$ cat src/rtl/perceptron_classifier.sv
`default_nettype none
// ============================================================================
// Module      : perceptron_classifier
// Description : Streams labelled samples through trained perceptron weights
//               with one shared multiplier; tracks sample and error counts.
// Revision    : 1.0 - initial release
// ============================================================================
module perceptron_classifier #(
  parameter int DW   = 14,
  parameter int FRAC = 0,
  parameter int CW   = 16
) (
  input  logic          clk,
  input  logic          rst,
  input  logic          start,
  input  logic [DW-1:0] w1,
  input  logic [DW-1:0] w2,
  input  logic [DW-1:0] b,
  input  logic          s_valid,
  output logic          s_ready,
  input  logic [DW-1:0] s_x1,
  input  logic [DW-1:0] s_x2,
  input  logic          s_t,
  input  logic          s_last,
  output logic          o_valid,
  input  logic          o_ready,
  output logic          o_y,
  output logic [DW-1:0] o_yin,
  output logic [CW-1:0] smp_cnt,
  output logic [CW-1:0] err_cnt,
  output logic          busy,
  output logic          done
);

  localparam int AW = 2*DW + 2;

  typedef enum logic [2:0] {
    S_IDLE = 3'd0,
    S_WAIT = 3'd1,
    S_MUL1 = 3'd2,
    S_MUL2 = 3'd3,
    S_ADDB = 3'd4,
    S_OUT  = 3'd5,
    S_FIN  = 3'd6
  } state_t;

  state_t r_state, w_next;

  logic [DW-1:0]        r_w1, r_w2, r_b, r_x1, r_x2;
  logic                 r_t, r_last;
  logic signed [AW-1:0] r_acc;
  logic [CW-1:0]        r_smp, r_err;

  logic [DW-1:0]        w_op_a, w_op_b;
  logic signed [AW-1:0] w_a_ext, w_b_ext, w_prod, w_bias, w_shift;
  logic [AW-DW:0]       w_hi;
  logic [DW-1:0]        w_sat;
  logic                 w_y;

  // Operands are widened to the accumulator width first so the product is exact.
  assign w_op_a  = (r_state == S_MUL1) ? r_w1 : r_w2;
  assign w_op_b  = (r_state == S_MUL1) ? r_x1 : r_x2;
  assign w_a_ext = {{(AW-DW){w_op_a[DW-1]}}, w_op_a};
  assign w_b_ext = {{(AW-DW){w_op_b[DW-1]}}, w_op_b};
  assign w_prod  = w_a_ext * w_b_ext;
  assign w_bias  = $signed({{(AW-DW){r_b[DW-1]}}, r_b}) <<< FRAC;

  assign w_shift = r_acc >>> FRAC;
  assign w_hi    = w_shift[AW-1:DW-1];
  assign w_sat   = ((&w_hi) || !(|w_hi)) ? w_shift[DW-1:0]
                 : (w_hi[AW-DW] ? {1'b1, {(DW-1){1'b0}}} : {1'b0, {(DW-1){1'b1}}});
  assign w_y     = ~r_acc[AW-1];

  assign o_y     = (r_state == S_OUT) && w_y;
  assign o_yin   = (r_state == S_OUT) ? w_sat : '0;
  assign smp_cnt = r_smp;
  assign err_cnt = r_err;

  always_comb begin
    w_next  = r_state;
    s_ready = 1'b0;
    o_valid = 1'b0;
    busy    = 1'b1;
    done    = 1'b0;
    case (r_state)
      S_IDLE: begin
        busy = 1'b0;
        if (start) w_next = S_WAIT;
      end
      S_WAIT: begin
        s_ready = 1'b1;
        if (s_valid) w_next = S_MUL1;
      end
      S_MUL1: w_next = S_MUL2;
      S_MUL2: w_next = S_ADDB;
      S_ADDB: w_next = S_OUT;
      S_OUT: begin
        o_valid = 1'b1;
        if (o_ready) w_next = r_last ? S_FIN : S_WAIT;
      end
      S_FIN: begin
        busy   = 1'b0;
        done   = 1'b1;
        w_next = S_IDLE;
      end
      default: w_next = S_IDLE;
    endcase
  end

  always_ff @(posedge clk) begin
    if (rst) begin
      r_state <= S_IDLE;
      r_w1    <= '0;
      r_w2    <= '0;
      r_b     <= '0;
      r_x1    <= '0;
      r_x2    <= '0;
      r_t     <= 1'b0;
      r_last  <= 1'b0;
      r_acc   <= '0;
      r_smp   <= '0;
      r_err   <= '0;
    end else begin
      r_state <= w_next;
      case (r_state)
        S_IDLE: if (start) begin
          r_w1  <= w1;
          r_w2  <= w2;
          r_b   <= b;
          r_smp <= '0;
          r_err <= '0;
        end
        S_WAIT: if (s_valid) begin
          r_x1   <= s_x1;
          r_x2   <= s_x2;
          r_t    <= s_t;
          r_last <= s_last;
        end
        S_MUL1: r_acc <= w_prod;
        S_MUL2: r_acc <= r_acc + w_prod;
        S_ADDB: r_acc <= r_acc + w_bias;
        S_OUT: if (o_ready) begin
          if (r_smp != {CW{1'b1}}) r_smp <= r_smp + CW'(1);
          if ((w_y != r_t) && (r_err != {CW{1'b1}})) r_err <= r_err + CW'(1);
        end
        default: ;
      endcase
    end
  end

endmodule
`default_nettype wire

$ cat config.mk
export PLATFORM = ihp-sg13g2
export DESIGN_NAME = perceptron_classifier
export DESIGN_NICKNAME = d
export VERILOG_FILES = /design/src/rtl/perceptron_classifier.sv
export SDC_FILE = /design/constraint.sdc
export NUM_CORES = 1
export LEC_CHECK = 0
export BUFFER_PORTS_ARGS = -buffer_cell sg13g2_buf_2
export CAP_MARGIN = 20
export CORE_MARGIN = 30
export CORE_UTILIZATION = 24
export DETAILED_ROUTE_END_ITERATION = 7
export GPL_ROUTABILITY_DRIVEN = 0
export PLACE_DENSITY_LB_ADDON = 0.1
export SYNTH_ARGS = -nofsm -noshare
export SYNTH_HDL_FRONTEND = slang
export SYNTH_SLANG_ARGS = --single-unit
export TNS_END_PERCENT = 20
$ cat constraint.sdc
create_clock -name clk -period 6.5 [get_ports clk]
set_input_delay 1.3 -clock clk [delete_from_list [all_inputs] [get_ports clk]]
set_output_delay 1.3 -clock clk [all_outputs]
set_load 0.03 [all_outputs]
==> results of run 1 <==
==> synthesized netlist by cell type, drive strengths merged <==
cell type,instances
nor4,26
and4,15
o21ai,308
a22oi,103
a221oi,75
nand3,104
a21oi,300
or2,54
nand2,647
nand4,73
or4,8
nor2b,42
nor3,57
inv,89
or3,25
nand3b,14
nor2,253
xor2,150
and2,89
tiehi,1
xnor2,366
nand2b,81
dfrbpq,137
mux2,105
buf,426
a21o,88
and3,33
==> tightest hold or removal path: cells and delay by family, from the launching register on <==
kind	cells	cell delay [ns]
and+or+nand+nor	1	0.03
DFF	1	0.18
AOI/OAI and AO/OA	1	0.05
==> flip-flops by register name, indices dropped and copies added (netlist names) <==
signal	cells
r_acc	30
r_x2	14
smp_cnt	16
r_t	1
err_cnt	16
r_b	14
r_w2	14
r_x1	14
r_state	3
r_last	1
r_w1	14
==> per-stage QoR <==
| step | setup TNS (ns) | setup slack, ns | hold slack [ns] | power [W] |
|---|---|---|---|---|
| after global routing | -0.308 | -0.133 | 0.324 | 0.00447 |
| after CTS | 0 | 0.0119 | 0.307 | 0.00412 |
| after global placement | 0 | 0.0741 | 0.293 | 0.00257 |
| final | 0 | 0.327 | 0.304 | 0.00421 |
| after floorplan | 0 | 0.819 | 0.275 | 0.00224 |
| after detailed placement | 0 | 0.0889 | 0.300 | 0.00256 |
==> what timing repair did <==
item                                    in CTS  in global routing
gates resized for setup                      0                181
setup buffers                                0                203
endpoints found under the setup margin       0                  6
hold endpoints to repair                     0                  0
==> worst max-delay path by stage <==
stage / start / depth (start not counted) / end
finish: r_state[1] / 59 / r_acc[15]
global route: r_w1[3] / 57 / r_acc[15]
CTS: r_state[2] / 37 / r_acc[28]
detailed placement: r_state[2] / 37 / r_acc[28]
global placement: r_state[2] / 40 / r_acc[28]
floorplan: r_state[1] / 50 / r_acc[28]
==> cell usage in the layout, fill, tap and decap left out, types with 9 or more instances in the layout <==
cell type	Yosys	routed
sg13g2_nand2_1	637	629
sg13g2_buf_1	273	448
sg13g2_xnor2_1	366	366
sg13g2_o21ai_1	308	308
sg13g2_a21oi_1	289	277
sg13g2_buf_2	70	250
sg13g2_nor2_1	251	249
sg13g2_xor2_1	150	150
sg13g2_tiehi	1	137
sg13g2_dfrbpq_1	137	116
sg13g2_nand3_1	104	104
sg13g2_a22oi_1	103	103
sg13g2_inv_1	85	92
sg13g2_mux2_1	103	90
sg13g2_and2_1	89	87
sg13g2_a21o_1	82	81
sg13g2_nand2b_1	78	77
sg13g2_a221oi_1	75	75
sg13g2_nand4_1	73	73
sg13g2_or2_1	54	54
sg13g2_buf_16	2	49
sg13g2_nor3_1	54	48
sg13g2_nor2b_1	41	39
sg13g2_and3_1	33	33
sg13g2_buf_4	38	32
sg13g2_or3_1	24	24
sg13g2_a21oi_2	11	23
sg13g2_nor4_1	24	21
sg13g2_buf_8	43	21
sg13g2_dfrbpq_2	0	21
sg13g2_nand2_2	10	18
sg13g2_and4_1	15	15
sg13g2_mux2_2	2	15
sg13g2_nand3b_1	14	14
sg13g2_nor3_2	3	9
==> kinds of logic (layout without fill, tap and decap cells) <==
logic type	Yosys count	after routing	synth area share
and+or+nand+nor	1521	1521	0.301
DFF	137	137	0.157
xor gates and xnor gates	516	516	0.176
muxes	105	105	0.0448
AOI/OAI and AO/OA	874	874	0.209
buffers and inverters	515	898	0.112
other	1	137	0.000170
==> layer usage <==
| metal | track usage | part of all wire |
|---|---|---|
| Metal2 | 0.176 | 0.52 |
| Metal3 | 0.124 | 0.45 |
| Metal5 | 0 | 0.00034 |
| Metal4 | 0.000287 | 0.025 |
==> power groups by stage <==
stage | Clock, W | Combinational [W] | Sequential (W)
final | 0.00153 | 0.00138 | 0.00131
after global routing | 0.00162 | 0.00153 | 0.00132
after CTS | 0.00156 | 0.00125 | 0.00131
after detailed placement | 0 | 0.00125 | 0.00132
after global placement | 0 | 0.00125 | 0.00132
after floorplan | 0 | 0.000991 | 0.00125
==> layout make-up <==
cell class,count,share of cell area
tie cells,137,0.0206
repair buffers,751,0.134
multi-input cells,3016,0.649
clock inverters,9,0.00101
clock buffers,49,0.0460
flip-flops and latches,137,0.140
inverters,89,0.0104
==> results, run 1 <==
- The analysis attributes to cell leakage a power of about 8100 nW.
- The max-capacitance violation count is 0.
- Setup repair after global routing could not meet its margin everywhere.
- The worst IR drop on VDD is about 7400 uV.
- The flow ran to the end, but the final reports show violations.
- around 130 I/O pins were placed.
- The number of inserted diodes is 0.
- The max-fanout violation count is 1.
- Buffers placed on the I/O ports in this run total about 130.
- The arrival time of data at the critical path endpoint is 6.32 ns.
- The number of buffers added to fix hold violations after cts is 0.
- The die covers approximately 0.23 mm^2.
- The pre-antenna-repair detailed-routing pass consisted of 4 iterations.
- The highest clock rate is 162 MHz.
- The number of antenna violations at the first check in global routing was 0.
- For this run, the register share of the synthesized area comes to 0.157.
- The register bit count reported by yosys is approximately 140.
- Measured against its own limit, the worst slew margin works out to 0.816.
- The worst hold path passes through 2 cells.
- Summed over all layers, the global routing overflow is 0.
- The critical path buffer and inverter count is 38.
- In this run the standard cell core region covers 0.177 mm^2.
- For this configuration, the core starts out at a cell density of 0.241.
- Detailed routing placed a total of 61400 um of wire on Metal3.
- The flow inserted 0 tap cells.
- The minimum setup slack among reg-to-reg paths is ~0.33 ns.
- The detail-routed via count per cell is 6.13.
- The post-synthesis cell type with the largest combined area is sg13g2_dfrbpq_1.
- At the pin with the least slew margin, the transition time is around 0.46 ns.
- The H-tree was split into 5 levels.
- The share of total power dissipated in combinational logic is 0.327.
- The critical path is of the reg -> reg type.
- After filler insertion, the fill cell instance count of the layout stands at 12.7k.
- Measured on the finished design, the core utilization comes to 0.274.
- In this run, placement finished with an instance count of 3928.
- Clock-pin slew was measured on the worst setup and hold paths at 0.02 ns.
- The area occupied by registers is 0.00675 mm^2.
- The family with the most delay on the worst path is buffers and inverters.
- The total clock sinks is 137.
- The total wirelength of the detailed-routed design is ~140000 um.
- Summing every instance area after synthesis gives between 0.04 and 0.05 mm^2.
- The average cell area after synthesis is 11.6 um^2.
- Summing over every cut layer, the via total after detailed routing is 25.7k.
- The later-pin clock latency in the skew report is 0.35 ns.
- The type of the most critical hold path is reg -> reg.
- In this run the cell area measured after placement is 0.0438 mm^2.
- The worst setup path is captured at a flop.
- The horizontal extent of the die is between 400 and 500 um.
- Relative to the synthesized area, the layout overhead comes to 13.4%.
- Of the total power, the share spent switching nets is 0.314.
- Of the post-synthesis cell area, the dominant cell type holds 0.157.
- Of all nets on the critical path, the largest fanout is 6.
- The total count of max-transition violations in the final report is 0.
- The number of standard-cell rows in the floorplan is 111.
- Setup violations remaining at the end of the flow were counted as 0.
- The cell sitting at the root of the clock tree is a sg13g2_buf_16.
- The final hold violation count is 0.
- Entering global routing, the biggest net connects 17 pins.
- The number of buffers created by CTS is 49.
- The post-synthesis cell type count is 43.
- Yosys attributes the largest share of cell area to sg13g2_dfrbpq_1 16%, sg13g2_xnor2_1 12%, sg13g2_nand2_1 11%.
- The number of global-route vias before repair is around 25k.
- The period utilization is 0.950.
- The wire length the detailed router placed on Metal2 is 70300 um.
- Dividing total power by cell area gives a power density of 87.1 mW/mm^2.
- In this run the critical register-to-register path is captured at r_acc[15].
- In this run the remaining antenna-violating nets after routing total 0.
- By instance count, the cell type seen most on the critical path is sg13g2_buf_1.
- The cell at the slowest stage of the critical path is sg13g2_xor2_1.
- The total net switching power is 0.00132 W.
- The number of buffers between clock root and the deepest sink is 3.
- The checks that failed: max-fanout violations.
- The worst reg-to-reg path cell count is slightly below 60.
- The startpoint of the worst register-to-register path is r_state[1].
- The share of total power dissipated in the clock network is 0.363.
- The finished layout holds 4188 standard cells, fillers aside.
- The finished cells cover approximately 0.048 mm^2.
- The sequential fraction of design power is 0.310.
- The overall track demand over capacity in global routing is 0.0737.
- STA puts the critical path data required time at approximately 6.7 ns.
- The endpoint of the worst hold path is smp_cnt[13].
- In the final layout, the share of cells above drive strength 1 is 0.112.
- The HPWL after detailed placement is 112000 um.
- The number of instances in the synthesized netlist is between 3k and 4k.
- In the final design database the tool counted ~4.3k nets.
- For this run, the number of Yosys warnings is 1.
- STA classifies the critical path startpoint as a flop.
- The worst hold path begins at smp_cnt[13].
- After detailed routing, the number of remaining DRC violations is 0.
- The wire length of the first global-routing pass is 194000 um.
- The post-detailed-route wirelength per cell is 32.3 um.
- Counting I/O delays and the setup requirement, the final critical path takes 6.17 ns.
- The largest stage delay on the critical path is 0.26 ns.
- The largest clock skew in the final design is 0.0519 ns.
- The internal power of the cells totals around 0.0029 W.
- The multi-input combinational cells in the finished layout cover a total of 0.0314 mm^2.
- The chip height is 482 um.
- The clock tree from TritonCTS is done.
- The first routing iteration left 1176 violations.
- Summed over all nets, wire length on Metal4 after detailed routing comes to roughly 3400 um.
Note: power is estimated with default switching activity, not from simulation.
==> inputs of run 2 (changes only) <==
--- a/config.mk
+++ b/config.mk
@@ -8,7 +8,7 @@
 export BUFFER_PORTS_ARGS = -buffer_cell sg13g2_buf_2
 export CAP_MARGIN = 20
 export CORE_MARGIN = 30
-export CORE_UTILIZATION = 24
+export CORE_UTILIZATION = 30
 export DETAILED_ROUTE_END_ITERATION = 7
 export GPL_ROUTABILITY_DRIVEN = 0
 export PLACE_DENSITY_LB_ADDON = 0.1
==> results, run 2 (synthesis gave the netlist of run 1 again) <==
- The run finished, with violations left.
- The multi-input gate area in the final layout is 0.0313 mm^2 (-0.36%).
- The design internal power was 0.00281 W (-2.7%).
- The clock period minus final worst setup slack is 6.34 ns (+0.163 ns).
- The area occupied by registers is 0.00674 mm^2 (-0.16%).
- The setup slack after layout is 0.164 ns (-0.163 ns).
- The core box area is 0.141 mm^2 (-20%).
- The clock root buffer is sg13g2_buf_16.
- The number of global-route vias before repair is 24.9k (-1.8%).
- The die area was 0.191 mm^2 (-18%).
- The total clock sinks is 137 (unchanged).
- The share of final-layout standard cells stronger than drive strength 1 was 0.0864 (-0.0259).
- The worst IR drop on VDD came to 2110 uV (-71%).
- The capture instance of the worst register-to-register path is r_acc[28].
- The total net switching power came to 0.00125 W (-5.2%).
- The number of buffers added to fix hold violations after cts was 0 (unchanged).
- Leaving out fill and tap cells, the most frequent cell in the layout is sg13g2_nand2_1.
- The flip-flop count of the largest register, all copies and words added is 30 (unchanged).
- The remaining design rule violation count was 0 (unchanged).
- The max-capacitance violation count is 0 (unchanged).
- The worst setup path category is reg -> reg.
- The largest clock skew in the final design was 0.0478 ns (-0.00411 ns).
- The global-route track usage on Metal4 is 0.00129 (+0.00100).
- The HPWL after detailed placement is 105000 um (-6.7%).
- The first-iteration detailed-routing DRC count is 1209 (+2.8%).
- The Metal3 track demand over resource is 0.143 (+0.0197).
- The global routing's busiest layer is Metal2.
- The switching portion of total power is 0.308 (-0.00549).
- The critical-path maximum fanout came to 8 (+2).
- The register with the most flip-flops is r_acc.
- The detail-routed via count per cell is 6.21 (+1.3%).
- The clock input transition at the sequential cells of the worst setup and hold paths came to 0.02 ns (about the same).
- The vias after detailed routing is 25.0k (-2.5%).
- STA classifies the critical path startpoint as a flop.
- The minimum setup slack among reg-to-reg paths is 0.16 ns (-0.16 ns).
- The element type at the critical path end is a flop.
- The cell count after placement was 3910 (-0.46%).
- The final-layout setup total negative slack is 0 ns (unchanged).
- The clock tree from TritonCTS is done.
- The end-of-flow core utilization is 0.331 (+0.0571).
- The overflow left after global routing is 0 (unchanged).
- The logic gate share of total power came to 0.307 (-0.020).
- The later-pin clock latency in the skew report is 0.34 ns (about the same).
- The post-detailed-route wirelength per cell was 30.9 um (-4.2%).
- The library cells used most frequently in the layout, excluding fill and tap cells, are 634 x sg13g2_nand2_1, 372 x sg13g2_buf_1, 366 x sg13g2_xnor2_1.
- The transition time of the tightest slew-check pin is 0.477 ns (+0.0167 ns).
- The final cell count without fillers was 4029 (-3.8%).
- The largest stage delay on the critical path came to 0.24 ns (-0.02 ns).
- The maximum number of pins on one net before global-route repair is 17 (unchanged).
- The number of endpoints failing setup at the final stage is 0 (unchanged).
- The first-pass detailed-route iteration total was 4 (unchanged).
- The data required time of the worst path came to 6.67 ns (+0.02 ns).
- The number of filler instances in the final layout is 9745 (-23%).
- Setup repair after global routing could not meet its margin everywhere.
- The Metal2 usage in global routing was 0.193 (+0.0175).
- The number of standard-cell rows in the floorplan is 99 (-11%).
- The number of antenna violations at the first check in global routing was 1 (+1).
- The final hold violation count is 0 (unchanged).
- The number of well taps came to 0 (unchanged).
- Among all stages on the critical path, the largest delay is contributed by sg13g2_o21ai_1.
- The number of H-tree branching levels came to 5 (unchanged).
- The worst register-to-register path begins at r_state[1].
- The horizontal extent of the die was 437 um (-9.2%).
- The number of buffers inserted by port buffering is 127 (unchanged).
- From synthesis to final layout, the design area changed by 9.30%.
- The final antenna-violating net count was 0 (unchanged).
- The chip height came to 437 um (-9.2%).
- The worst reg-to-reg path cell count was 41 (-31%).
- The headroom to the max-slew limit is 0.810 (-0.00666).
- The path class of the tightest hold or removal check is reg -> reg.
- The most critical setup path has its startpoint at r_state[1].
- The arrival time of data at the critical path endpoint was 6.51 ns (+0.19 ns).
- The critical path ends at r_acc[28].
- The max-fanout violation count was 1 (unchanged).
- The highest clock rate is 158 MHz (-2.6%).
- The power per unit of standard cell area was 87.2 mW/mm^2 (+0.12%).
- The number of buffers between clock root and the deepest sink is 3 (unchanged).
- The wire length of the first global-routing pass is 182000 um (-5.7%).
- The number of nets in the final layout is 4099 (-3.7%).
- The number of inserted diodes was 0 (unchanged).
- The overall track demand over capacity in global routing was 0.0833 (+0.00959).
- The number of buffers created by CTS was 49 (unchanged).
- The setup slack at placement came to 0.150 ns (+0.0611 ns).
- The sequential fraction of design power is 0.321 (+0.011).
- The total I/O pin count is 128 (unchanged).
- The overall power of the completed layout is 0.00407 W (-3.5%).
- The final reports fail on max-fanout violations.
- The total leakage power is 6030 nW (-26%).
- The effective utilization at floorplan is 0.303 (+0.0614).
- The total wirelength of the detailed-routed design is 125000 um (-7.8%).
- The period utilization is 0.975 (+0.0251).
- The share of power burned in the clock network is 0.372 (+0.009).
- The total count of max-transition violations in the final report is 0 (unchanged).
-- run 2: cell count changes in the layout (fill, tap and decap cells not counted), sizes merged --
cell	previous run	this run
buf	800	641
-- run 2: how the worst min path moves through the flow --
stage,from,end,slack [ns],depth (start not counted)
floorplan,r_b[12],r_b[12],0.28,2
global placement,r_x2[3],r_x2[3],0.29,2
detailed placement,smp_cnt[13],smp_cnt[13],0.29,2
CTS,r_w2[7],r_w2[7],0.30,2
global route,r_x2[3],r_x2[3],0.31,2
finish,r_w2[7],r_w2[7],0.29,2
-- run 2: metrics by stage --
step	cell area, um^2	hold WS (ns)
detailed placement	43600	0.292
CTS	45900	0.300
floorplan	43600	0.275
global route	46600	0.315
global placement	43600	0.290
finish	46600	0.293
-- run 2: layer usage --
layer / routed length, um / part of all wire / up-vias
Metal1: - / - / 12974
Metal2: 62300 / 0.50 / 11506
Metal3: 58200 / 0.47 / 524
Metal4: 4060 / 0.033 / 4
Metal5: 14 / 0.00011 / -
-- run 2: repair_timing --
action,CTS,global route
resized for setup,0,72
setup endpoints to repair,0,5
setup buffers,0,61
-- run 2: layout make-up --
type	count	share of cell area
inverters	89	0.0107
tie cells	137	0.0213
clock buffers	49	0.0477
clock inverters	9	0.00105
multi-input cells	3016	0.671
flip-flops and latches	137	0.145
repair buffers	592	0.104
-- run 2: power by group through the flow --
stage                     Clock, W  Sequential (W)  Combinational, W
after floorplan                  0         0.00125          0.000991
after global placement           0         0.00131           0.00123
final                      0.00151         0.00130           0.00125
after global routing       0.00159         0.00131           0.00139
after detailed placement         0         0.00131           0.00122
after CTS                  0.00154         0.00130           0.00123
-- run 2: critical path: cells and delay by family, from the launching register on --
family,cells,cell delay (ns)
buffers and inverters,5,0.60
AO/OA/AOI/OAI,22,3.07
AND/OR/NAND/NOR,11,1.83
XOR/XNOR,3,0.50
flip-flops,1,0.23
==> inputs of run 3 (changes only) <==
--- a/config.mk
+++ b/config.mk
@@ -7,7 +7,8 @@
 export LEC_CHECK = 0
 export BUFFER_PORTS_ARGS = -buffer_cell sg13g2_buf_2
 export CAP_MARGIN = 20
-export CORE_MARGIN = 30
+export CORE_ASPECT_RATIO = 1.4
+export CORE_MARGIN = 25
 export CORE_UTILIZATION = 30
 export DETAILED_ROUTE_END_ITERATION = 7
 export GPL_ROUTABILITY_DRIVEN = 0
==> results, run 3 (synthesis gave the netlist of run 1 again) <==
- The effective utilization at floorplan is 0.303 (+0.000633).
- The total count of max-transition violations in the final report was 0 (unchanged).
- The final reports fail on max-fanout violations.
- The data required time of the worst path is 6.71 ns (+0.04 ns).
- The largest clock skew in the final design was 0.0455 ns (-0.00231 ns).
- The max-fanout violation count is 1 (unchanged).
- The share of final-layout standard cells stronger than drive strength 1 is 0.0835 (-0.00290).
- The number of filler instances in the final layout is 9907 (+1.7%).
- The routed wire length on Metal4 is 4670 um (+15%).
- The clock input transition at the sequential cells of the worst setup and hold paths is 0.02 ns (about the same).
- The end-of-flow core utilization is 0.332 (+0.000782).
- The number of buffers inserted by port buffering is 127 (unchanged).
- The number of buffers created by CTS is 49 (unchanged).
- The most frequent standard cell in the layout excluding fill and tap cells is sg13g2_nand2_1.
- The number of buffers between clock root and the deepest sink is 3 (unchanged).
- The HPWL after detailed placement is 107000 um (+2.4%).
- The overall power of the completed layout is 0.00408 W (+0.26%).
- The arrival time of data at the critical path endpoint came to 6.41 ns (-0.10 ns).
- The power per unit of standard cell area is 87.4 mW/mm^2 (+0.24%).
- The worst setup path is launched from a flop.
- The remaining design rule violation count is 0 (unchanged).
- The total leakage power is 5980 nW (-0.91%).
- The first-iteration detailed-routing DRC count is 1611 (+33%).
- The register with the most flip-flops is r_acc.
- The largest stage delay on the critical path was 0.27 ns (+0.03 ns).
- The wire length of the first global-routing pass is 183000 um (+0.40%).
- The first-pass detailed-route iteration total is 5 (+1).
- The later-pin clock latency in the skew report is 0.34 ns (about the same).
- The clock period minus final worst setup slack is 6.20 ns (-0.134 ns).
- The final antenna-violating net count is 0 (unchanged).
- The horizontal extent of the die is 369 um (-16%).
- The number of nets in the final layout is 4095 (-0.098%).
- The vias after detailed routing was 25.3k (+1.1%).
- The highest clock rate is 161 MHz (+2.2%).
- The max-capacitance violation count is 0 (unchanged).
- The layout overhead on the synthesized area is 9.33% (about the same).
- The clock tree from TritonCTS is done.
- The number of standard-cell rows in the floorplan is 117 (+18%).
- The post-detailed-route wirelength per cell was 31.4 um (+1.5%).
- The worst IR drop on VDD is 15800 uV (+650%).
- The number of endpoints failing setup at the final stage is 0 (unchanged).
- The critical path in this run is classified as reg -> reg.
- The core box area is 0.141 mm^2 (-0.21%).
- The final hold violation count is 0 (unchanged).
- The number of H-tree branching levels came to 5 (unchanged).
- The flow ran to the end, but the final reports show violations.
- The transition time of the tightest slew-check pin is 0.546 ns (+0.0690 ns).
- The number of inserted diodes is 0 (unchanged).
- The flip-flop count of the largest register, all copies and words added is 30 (unchanged).
- The multi-input gate area in the final layout is 0.0312 mm^2 (-0.15%).
- The final-layout setup total negative slack is 0 ns (unchanged).
- The overflow left after global routing is 0 (unchanged).
- The routed length on Metal3 is 50500 um (-13%).
- The number of global-route vias before repair came to 24.3k (-2.5%).
- The period utilization is 0.954 (-0.0206).
- The critical-path maximum fanout is 7 (-1).
- The clock root buffer is sg13g2_buf_16.
- The headroom to the max-slew limit is 0.782 (-0.0275).
- The die area was 0.183 mm^2 (-4.2%).
- The total I/O pin count is 128 (unchanged).
- The path class of the tightest hold or removal check is reg -> reg.
- The cell at the slowest stage of the critical path is sg13g2_dfrbpq_1.
- The area occupied by registers came to 0.00672 mm^2 (-0.35%).
- The chip height is 496 um (+14%).
- The number of antenna violations at the first check in global routing came to 0 (-1).
- The wire length the detailed router placed on Metal2 came to 71100 um (+14%).
- The number of well taps is 0 (unchanged).
- STA classifies the critical path endpoint as a flop.
- The total clock sinks is 137 (unchanged).
- The detail-routed via count per cell was 6.28 (+1.2%).
- The overall track demand over capacity in global routing is 0.0881 (+0.00483).
- The top cell types in the final layout, fill and taps aside, are 637 x sg13g2_nand2_1, 366 x sg13g2_xnor2_1, 360 x sg13g2_buf_1.
- The total wirelength of the detailed-routed design is 126000 um (+1.4%).
- The number of buffers added to fix hold violations after cts is 0 (unchanged).
- The maximum number of pins on one net before global-route repair is 17 (unchanged).
- The minimum setup slack among reg-to-reg paths is 0.30 ns (+0.13 ns).
run 3: changes by cell type in the layout (fill, tap and decap cells not counted), moves of 2 or more:
cell / previous run / this run
sg13g2_nor3_1: 52 / 54
sg13g2_nor3_2: 5 / 3
sg13g2_buf_1: 372 / 360
sg13g2_nand2_2: 13 / 10
sg13g2_buf_2: 202 / 204
sg13g2_nand2_1: 634 / 637
sg13g2_buf_8: 6 / 13
sg13g2_a21oi_1: 285 / 287
sg13g2_dfrbpq_1: 122 / 135
sg13g2_dfrbpq_2: 15 / 2
sg13g2_a21oi_2: 15 / 13
run 3: path summary, 6_finish.rpt:
kind	start	end	depth (start not counted)
max	r_w1[2]	r_acc[28]	42
min reg2reg	smp_cnt[13]	smp_cnt[13]	2
max reg2reg	r_w1[2]	r_acc[28]	42
min	smp_cnt[13]	smp_cnt[13]	2
run 3: worst max-delay path, delay by kind of cell (launching register included):
kind,cells,cell delay (ns)
AO/OA/AOI/OAI,24,3.34
XOR/XNOR,1,0.21
buffers and inverters,6,0.74
flip-flops,1,0.27
multiplexers,1,0.15
AND/OR/NAND/NOR,10,1.39
run 3: where the power goes:
group	switching (W)	internal [W]	total (W)
sequential	0.0000721	0.00123	0.00130
clock	0.000397	0.00110	0.00150
combinational	0.000781	0.000493	0.00127
run 3: per-stage QoR:
stage	worst slack [ns]	instances	hold WS [ns]	cell area, um^2
2_1_floorplan	0.819	3805	0.275	43600
3_3_place_gp	0.0241	3866	0.295	43300
3_5_place_dp	-0.0579	3866	0.297	43300
4_1_cts	0.0237	3929	0.303	45700
5_1_grt	-0.0616	4025	0.323	46600
6_report	0.298	4025	0.296	46600
run 3: routing by layer:
layer | vias to the layer above | track usage | part of all wire
Metal4 | 12 | 0.000138 | 0.037
Metal2 | 11653 | 0.235 | 0.56
Metal3 | 616 | 0.128 | 0.40
Metal1 | 13005 | - | -
Metal5 | - | 0 | 0.00055
run 3: cell type report:
cell class / instances / area share
tie: 137 / 0.0213
inverter: 89 / 0.0107
sequential: 137 / 0.144
clock inverter: 9 / 0.00105
multi-input combinational: 3016 / 0.669
clock buffer: 49 / 0.0477
timing repair buffer: 588 / 0.106
run 3: what timing repair did:
action	in CTS	in global routing
endpoints found under the hold margin	0	0
pin swaps	3	68
setup buffers	5	96
setup endpoints to repair	3	5
resized for setup	0	32
cloned	0	0
